===== src/rtl/mod_updown_counter.sv =====
// mod_updown_counter: general-purpose up/down counter.
//   The modulus (limit) and the step are programmable at run time.
//   At the limits the counter either wraps or saturates.
//   It produces a terminal-count pulse and a sticky overflow flag.
//
// Optional feature macro: MOD_COUNTER_CASCADE_EN
//   Adds cin and cout so that stages can be chained.
//   When the macro is undefined, the counter behaves as if cin were tied to 1.
//
// Ports:
//   clock    rising-edge clock for all state
//   reset_L  asynchronous active-low reset (clears Q, tc and ovf)
//   clear    synchronous clear of Q; highest priority
//   load     synchronous load of min(D, limit)
//   D        load data
//   en       count enable
//   up       count direction (1 = up, 0 = down)
//   step     increment/decrement amount, clamped to limit+1
//   limit    largest legal count value
//   sat      1 = saturate at the limits, 0 = wrap modulo limit+1
//   ovf_clr  clears the sticky overflow flag (a same-edge boundary event wins)
//   Q        registered count
//   tc       registered pulse on every boundary event
//   ovf      registered sticky boundary-event flag
//   cin      (cascade only) carry in; counting also requires cin=1
//   cout     (cascade only) combinational: a count edge is about to hit a boundary
`default_nettype none

module mod_updown_counter #(
  parameter int unsigned WIDTH = 8
) (
  input  logic             clock,
  input  logic             reset_L,
  input  logic             clear,
  input  logic             load,
  input  logic [WIDTH-1:0] D,
  input  logic             en,
  input  logic             up,
  input  logic [WIDTH-1:0] step,
  input  logic [WIDTH-1:0] limit,
  input  logic             sat,
  input  logic             ovf_clr,
`ifdef MOD_COUNTER_CASCADE_EN
  input  logic             cin,
  output logic             cout,
`endif
  output logic [WIDTH-1:0] Q,
  output logic             tc,
  output logic             ovf
);

  // One extra bit so that limit+1 and the sums below never overflow.
  localparam int unsigned XW = WIDTH + 1;

  logic             cin_c;
  logic             count_c;
  logic [XW-1:0]    q_x;
  logic [XW-1:0]    lim_x;
  logic [XW-1:0]    mod_x;
  logic [XW-1:0]    step_x;
  logic [XW-1:0]    step_eff;
  logic [XW-1:0]    sum_x;
  logic [XW-1:0]    cnt_nxt_x;
  logic             bnd_c;
  logic [WIDTH-1:0] q_nxt;
  logic             tc_nxt;
  logic             ovf_nxt;

`ifdef MOD_COUNTER_CASCADE_EN
  assign cin_c = cin;
`else
  assign cin_c = 1'b1;
`endif

  // A count happens only when no clear or load takes precedence.
  assign count_c = en & cin_c & ~clear & ~load;

`ifdef MOD_COUNTER_CASCADE_EN
  assign cout = count_c & bnd_c;
`endif

  // Widened operands, modulus and clamped step.
  always_comb begin
    q_x      = XW'(Q);
    lim_x    = XW'(limit);
    mod_x    = lim_x + XW'(1);
    step_x   = XW'(step);
    step_eff = (step_x > mod_x) ? mod_x : step_x;
  end

  // Count arithmetic: next value if counting, plus boundary-event detect.
  always_comb begin
    sum_x     = '0;
    cnt_nxt_x = q_x;
    bnd_c     = 1'b0;
    if (lim_x == '0) begin
      // A zero modulus pins the count at 0; every count edge is a boundary.
      cnt_nxt_x = '0;
      bnd_c     = 1'b1;
    end else if (q_x > lim_x) begin
      // The limit was lowered below Q: snap to the limit.
      cnt_nxt_x = lim_x;
      bnd_c     = 1'b1;
    end else if (up) begin
      sum_x = q_x + step_eff;
      if (sum_x <= lim_x) begin
        cnt_nxt_x = sum_x;
      end else begin
        bnd_c     = 1'b1;
        cnt_nxt_x = sat ? lim_x : (sum_x - mod_x);
      end
    end else begin
      if (q_x >= step_eff) begin
        cnt_nxt_x = q_x - step_eff;
      end else begin
        bnd_c     = 1'b1;
        sum_x     = q_x + mod_x;
        cnt_nxt_x = sat ? '0 : (sum_x - step_eff);
      end
    end
  end

  // Next-state selection with clear > load > count priority.
  always_comb begin
    q_nxt   = Q;
    tc_nxt  = 1'b0;
    ovf_nxt = ovf;
    if (ovf_clr) begin
      ovf_nxt = 1'b0;
    end
    if (clear) begin
      q_nxt = '0;
    end else if (load) begin
      q_nxt = (D > limit) ? limit : D;
    end else if (count_c) begin
      q_nxt  = WIDTH'(cnt_nxt_x);
      tc_nxt = bnd_c;
      if (bnd_c) begin
        ovf_nxt = 1'b1;
      end
    end
  end

  // Output registers.
  always_ff @(posedge clock or negedge reset_L) begin
    if (!reset_L) begin
      Q   <= '0;
      tc  <= 1'b0;
      ovf <= 1'b0;
    end else begin
      Q   <= q_nxt;
      tc  <= tc_nxt;
      ovf <= ovf_nxt;
    end
  end

endmodule

`default_nettype wire


===== config.mk =====
export PLATFORM = asap7
export DESIGN_NAME = mod_updown_counter
export DESIGN_NICKNAME = d
export VERILOG_FILES = /design/src/rtl/mod_updown_counter.sv
export SDC_FILE = /design/constraint.sdc
export NUM_CORES = 1
export LEC_CHECK = 0
export CORE_MARGIN = 1
export CORE_UTILIZATION = 45
export CORNER = WC
export DETAILED_ROUTE_END_ITERATION = 16
export DONT_BUFFER_PORTS = 1
export PLACE_DENSITY_LB_ADDON = 0.2
export SYNTH_ARGS = -nofsm -noshare
export SYNTH_HDL_FRONTEND = slang
export SYNTH_SLANG_ARGS = --single-unit

===== constraint.sdc =====
# times in ps, capacitances in fF
create_clock -name clock -period 2250 [get_ports clock]
set_clock_uncertainty 5 [all_clocks]
set_input_delay 225 -clock clock [delete_from_list [all_inputs] [get_ports clock]]
set_output_delay 225 -clock clock [all_outputs]
set_load 1 [all_outputs]

==> impl_metrics.py, run 1 <==
metrics = {
    "worst_setup_path": {
        "critPathRequiredTime_ps": 2285,
        "cp_data_arrival_time_ps": 1524,
        "reg2reg_to": "Q[6]$_DFFE_PN0P_",
        "worst-path-buf-inv": 3,
        "ff2ff_setup_slack_ps": 1121,
        "slowest_delay_ps": 100,
        "criticalPathCategory": "input port to flop",
        "crit_slowest_cell": "AO21x1",
        "start_kind": "input port",
        "crit_path_end_kind": "flop",
        "worst_r2r_startpoint": "Q[0]$_DFFE_PN0P_",
        "crit_fanout": 13,
        "worstRegToRegCells": 20,
        "cp_top_family": "simple AND/OR/NAND/NOR gates",
    },
    "floorplanning": {
        "start_util": 0.460,
        "die_y_um": 13.2,
        "ioPinCount": 42,
        "design.core.area_um2": 124,
        "row_count": 41,
        "die_width_um": 13.2,
        "design.die.area_um2": 175,
    },
    "cts": {
        "clock_sinks": 10,
        "cts_made_buffers": 3,
        "clk_path_buf_depth": 2,
        "clk_pin_slew_ps": 24,
        "cts_setup_buffers": 0,
        "cts_tree": "built",
        "root_buffer": "BUFx4",
        "ctsHoldBuffers": 0,
        "clock_latency_ps": 68,
        "htree_levels": 1,
        "cts_resized": 0,
    },
    "global_route": {
        "grt_overflow": 0,
        "track_usage": 0.0962,
        "grt_pass1_vias": 4049,
        "grt_pass1_wl_um": 2210,
        "grt_max_degree": 21,
    },
    "pwr": {
        "vdd_ir_drop_max_v": 0.000731,
        "powerDensity_nw_per_um2": 1700,
        "leakage_nw": 523,
    },
    "cells_and_area": {
        "area_delta_synth_final_pct": 0.794,
        "seqCellArea_um2": 3.79,
        "fin_cells": 564,
        "fillers": 652,
        "diodes": 0,
        "layout.nets": 534,
        "drive_above_1_share": 0.353,
        "multi_input_area_um2": 47.4,
        "utilization": 0.464,
    },
    "routing": {
        "wl_m2_um": 554,
        "route.final.wire_length_um": 1430,
        "ant_nets": 0,
        "vias": 4709,
        "drcViolationCount": 0,
        "drt_iter0_drc": 127,
        "viasPerCell": 8.35,
        "first_pass_iters": 4,
        "routedWlPerCell_um": 2.53,
        "route.m3.wl_um": 699,
        "route.m4.wl_um": 156,
    },
    "logic_synthesis": {
        "synthTopCellsByArea": "XNOR2x2 8.2%, FAx1 6.8%, DFFASRHQNx1 6.7%",
        "ys.warnings.count": 1,
        "ys_seq_area_frac": 0.0666,
        "synth_commonest_cells": "63 x INVx1, 32 x AO21x1, 32 x OA21x2",
        "netlist.top_cell.by_area": "XNOR2x2",
        "avgSynthCellArea_um2": 0.113,
        "synth_top_flop_cell": "DFFASRHQNx1",
        "synth.most_common_cell": "INVx1",
        "syn_area_um2": 56.9,
        "syn_inst": 503,
        "ys_types": 47,
        "synth_top_area_frac": 0.0817,
        "ys_ff_latch": 10,
        "synth-async-reset-ratio": 1.00,
    },
    "hold_path": {
        "min_path_type": "flop to flop",
        "hold_depth": 1,
        "min_from": "ovf$_DFF_PN0_",
        "holdPathEnd": "ovf$_DFF_PN0_",
    },
    "run": {
        "cap_violations": 0,
    },
    "placed_design": {
        "dp_cells": 560,
        "gp_congestion": 0.592,
        "place_hpwl_um": 1170,
        "io_buffers": 0,
    },
    "timing": {
        "maxSlewViolCount": 0,
        "fin_tns_setup_ps": 0,
        "fin_crit_ps": 1490,
        "grt_setup_unrepaired": "false",
        "finalSetupViolations": 0,
        "hold_viol": 0,
        "slew_headroom": 0.289,
        "tightest_slew_ps": 227,
        "period_share": 0.662,
        "timing.fmax_mhz": 671,
    },
    "run_status": {
        "status": "complete, no violations",
    },
}
[state kept, by name (all words and copies together), names as in the netlist]
register / flops
ovf: 1
tc: 1
Q: 8
[worst max path at each step]
stage | startpoint | end | slack (ps) | depth (start not counted)
5_1_grt | limit[6] | Q[6]$_DFFE_PN0P_ | 713 | 25
2_1_floorplan | limit[1] | Q[6]$_DFFE_PN0P_ | 751 | 30
3_3_place_gp | limit[6] | Q[6]$_DFFE_PN0P_ | 718 | 25
6_report | limit[6] | Q[6]$_DFFE_PN0P_ | 760 | 25
3_5_place_dp | limit[6] | Q[6]$_DFFE_PN0P_ | 700 | 25
4_1_cts | limit[6] | Q[6]$_DFFE_PN0P_ | 772 | 25
[placed cells by master, fill, tap and decap left out, drive strengths merged, types with 18 or more instances in the layout]
| master | count |
|---|---|
| INV | 64 |
| AO21 | 32 |
| OA21 | 32 |
| XNOR2 | 30 |
| MAJ | 26 |
| NAND2 | 24 |
| AND3 | 24 |
| OR3 | 22 |
| FA | 19 |
| OR2 | 19 |
| AND2 | 18 |
[per-layer routing]
metal,part of all wire,global-route usage
M2,0.39,0.236
M3,0.49,0.197
M4,0.11,0.0232
M5,0.011,0.00932
M6,0,0
M7,0,0
[metrics by stage]
stage / total power [mW] / worst slack [ps] / area [um2] / hold WS [ps]
global route: 0.101 / 713 / 57.4 / 80.5
detailed placement: 0.0922 / 700 / 56.9 / 78.4
floorplan: 0.0874 / 751 / 57.3 / 73.8
global placement: 0.0919 / 718 / 56.9 / 76.8
finish: 0.0974 / 760 / 57.4 / 77.2
CTS: 0.0968 / 772 / 57.4 / 78.3
[kinds of logic (layout without fill, tap and decap cells)]
family | after synthesis | count (layout) | share of synthesized area
AND/OR/NAND/NOR | 157 | 157 | 0.266
AO/OA/AOI/OAI | 156 | 156 | 0.338
buffers and inverters | 98 | 68 | 0.0989
adder cells (fa/ha/maj) | 45 | 45 | 0.128
XOR/XNOR | 36 | 36 | 0.102
flip-flops | 10 | 10 | 0.0666
other | 1 | 10 | 0.000769
[final cells by class]
type | instances | area share
tie | 10 | 0.00763
inverter | 64 | 0.0491
sequential | 10 | 0.0661
multi-input combinational | 394 | 0.827
clock buffer | 4 | 0.00839
tap | 82 | 0.0417
[power by group]
| part | leakage, nW | internal [mW] | total, mW | switching [mW] |
|---|---|---|---|---|
| Sequential | 21.5 | 0.00469 | 0.00791 | 0.00320 |
| Clock | 8.25 | 0.00303 | 0.00452 | 0.00148 |
| Combinational | 493 | 0.0438 | 0.0849 | 0.0407 |
| Total | 523 | 0.0515 | 0.0974 | 0.0454 |
Note: power is estimated with default switching activity, not from simulation.
==> inputs of run 2 (changes only) <==
--- a/config.mk
+++ b/config.mk
@@ -5,6 +5,7 @@
 export SDC_FILE = /design/constraint.sdc
 export NUM_CORES = 1
 export LEC_CHECK = 0
+export ABC_AREA = 1
 export CORE_MARGIN = 1
 export CORE_UTILIZATION = 45
 export CORNER = WC
==> constraint.sdc (replaced) <==
# times in ps, capacitances in fF
create_clock -name clock -period 1440 [get_ports clock]
set_clock_uncertainty 5 [all_clocks]
set_input_delay 144 -clock clock [delete_from_list [all_inputs] [get_ports clock]]
set_output_delay 144 -clock clock [all_outputs]
set_load 1 [all_outputs]
==> run 2 against run 1 <==
Via count grew 2.4%. Clock power grew 60%. Combinational power grew 22%. Critical path depth grew 1. Clock-buffer cell count is the same. Global-route usage shrank 0.067 points. Total power grew 22%. Final cell count grew 21%. Largest cell class unchanged. Design area grew 16%. Register-to-register slack lost 630 ps.
==> impl_metrics.py, run 2 <==
metrics = {
    "routing": {
        "ant_nets": 0,
        "routedWlPerCell_um": 2.18,
        "first_pass_iters": 3,
        "drcViolationCount": 0,
        "vias": 4824,
        "viasPerCell": 7.06,
        "drt_iter0_drc": 75,
        "route.final.wire_length_um": 1490,
    },
    "logic_synthesis": {
        "ys_types": 37,
        "synthTopCellsByArea": "OAI21x1 14%, AOI21x1 13%, NAND2x1 10%",
        "ys_seq_area_frac": 0.0584,
        "synth.most_common_cell": "INVx1",
        "syn_area_um2": 65.0,
        "netlist.top_cell.by_area": "OAI21x1",
        "ys_ff_latch": 10,
        "ys.warnings.count": 1,
        "avgSynthCellArea_um2": 0.107,
        "synth_top_flop_cell": "DFFASRHQNx1",
        "synth-async-reset-ratio": 1.00,
        "synth_top_area_frac": 0.138,
        "syn_inst": 605,
        "synth_commonest_cells": "89 x INVx1, 77 x NAND2x1, 77 x OAI21x1",
    },
    "floorplanning": {
        "die_width_um": 14.0,
        "row_count": 44,
        "start_util": 0.456,
        "design.die.area_um2": 196,
        "ioPinCount": 42,
        "die_y_um": 14.0,
        "design.core.area_um2": 142,
    },
    "timing": {
        "fin_hold_ws_ps": 34.8,
        "setup_slack_ps": 144,
        "fin_tns_setup_ps": 0,
        "fin_crit_ps": 1296,
        "slew_headroom": 0.452,
        "period_share": 0.900,
        "finalSetupViolations": 0,
        "grt_setup_unrepaired": "false",
        "timing.fmax_mhz": 772,
        "tightest_slew_ps": 175,
        "hold_viol": 0,
        "maxSlewViolCount": 0,
    },
    "cts": {
        "cts_resized": 0,
        "root_buffer": "BUFx4",
        "cts_tree": "built",
        "clock_sinks": 10,
        "cts_setup_buffers": 0,
        "ctsHoldBuffers": 0,
        "cts_made_buffers": 3,
        "clk_path_buf_depth": 2,
        "htree_levels": 1,
        "clk_pin_slew_ps": 25,
        "clock_latency_ps": 69,
    },
    "worst_setup_path": {
        "cp_data_arrival_time_ps": 1326,
        "crit_path_end_kind": "flop",
        "crit_slowest_cell": "FAx1",
        "critPathRequiredTime_ps": 1471,
        "crit_fanout": 13,
        "start_kind": "input port",
        "slowest_delay_ps": 137,
        "criticalPathCategory": "input port to flop",
    },
    "pwr": {
        "switching_share": 0.558,
        "leakage_nw": 579,
        "p_int_uw": 51.9,
        "p_seq_frac": 0.067,
        "comb_power_share": 0.872,
        "powerDensity_nw_per_um2": 1790,
        "p_sw_uw": 66.2,
        "vdd_ir_drop_max_v": 0.000509,
        "p_clk_frac": 0.061,
    },
    "global_route": {
        "grt_max_degree": 15,
        "use_m4": 0.0185,
        "use_m3": 0.210,
        "track_usage": 0.0955,
        "use_m2": 0.215,
        "top_usage_layer": "M2",
        "grt_pass1_vias": 4679,
        "grt_pass1_wl_um": 2400,
        "grt_overflow": 0,
    },
    "run_status": {
        "status": "complete, no violations",
    },
    "placed_design": {
        "gp_congestion": 0.592,
        "place_area_um2": 65.8,
        "io_buffers": 0,
        "place_hpwl_um": 1340,
        "post-place-ws_ps": 66.8,
    },
    "run": {
        "cap_violations": 0,
    },
    "cells_and_area": {
        "diodes": 0,
        "final_common_cell": "INVx1",
        "area_delta_synth_final_pct": 2.00,
        "layout.nets": 647,
        "reg_top3": "Q: 8 flops, ovf: 1 flops, tc: 1 flops",
        "drive_above_1_share": 0.160,
        "postLayoutCellArea_um2": 66.3,
        "top_register": "Q",
        "largest_register_ffs": 8,
        "final_cell_mix": "89 x INVx1, 77 x NAND2x1, 77 x OAI21x1",
    },
    "hold_path": {
        "min_path_type": "input port to async pin",
    },
}
run 2: power groups by stage:
| stage | Combinational (mW) | Clock [mW] | Sequential [mW] |
|---|---|---|---|
| after floorplan | 0.0967 | 0 | 0.00732 |
| after global placement | 0.103 | 0 | 0.00810 |
| after detailed placement | 0.104 | 0 | 0.00811 |
| after CTS | 0.104 | 0.00723 | 0.00800 |
| after global routing | 0.109 | 0.00748 | 0.00808 |
| final | 0.104 | 0.00721 | 0.00795 |
run 2: logic make-up after synthesis:
kind of cell	after synthesis	synth area share
other	1	0.000673
AOI/OAI and AO/OA	214	0.380
xor gates and xnor gates	25	0.0620
adders and majority gates	22	0.0658
buffers and inverters	122	0.104
and+or+nand+nor	211	0.329
DFF	10	0.0584
run 2: metrics by stage:
step | util | instances | power, mW
floorplan | - | 614 | 0.104
global placement | 0.462 | 679 | 0.111
detailed placement | 0.462 | 679 | 0.112
CTS | 0.465 | 683 | 0.119
global route | 0.465 | 683 | 0.124
finish | 0.465 | 683 | 0.119
run 2: layer usage:
metal	wire (um)	part of all wire
M6	0	0
M4	100	0.067
M3	784	0.53
M5	38	0.026
M2	566	0.38
M7	0	0
run 2: critical path: cells and delay by family:
kind	cells	cell delay, ps
adder cells (fa/ha/maj)	5	348
AND/OR/NAND/NOR	8	324
buffers and inverters	5	223
XOR/XNOR	2	145
AO/OA/AOI/OAI	6	132
run 2: area by class of cell:
type,instances,area [um2]
Fill cell,800,76.2
Tie cell,10,0.437
Timing Repair Buffer,3,0.219
Multi-Input combinational cell,472,54.4
Inverter,96,4.39
Sequential cell,10,3.79
Clock buffer,4,0.481
Tap cell,88,2.57
run 2: path summary, 6_finish.rpt:
kind                                  startpoint               end  slack (ps)  cells past startpoint
worst min-delay path                     reset_L  Q[4]$_DFFE_PN0P_          35                      0
worst max-delay path                    limit[0]  Q[6]$_DFFE_PN0P_         144                     26
min in group clock                       ovf_clr     ovf$_DFF_PN0_          52                      1
worst min register to register     ovf$_DFF_PN0_     ovf$_DFF_PN0_          77                      1
max in group asynchronous                reset_L  Q[1]$_DFFE_PN0P_        1377                      0
worst max register to register  Q[1]$_DFFE_PN0P_  Q[6]$_DFFE_PN0P_         496                     17
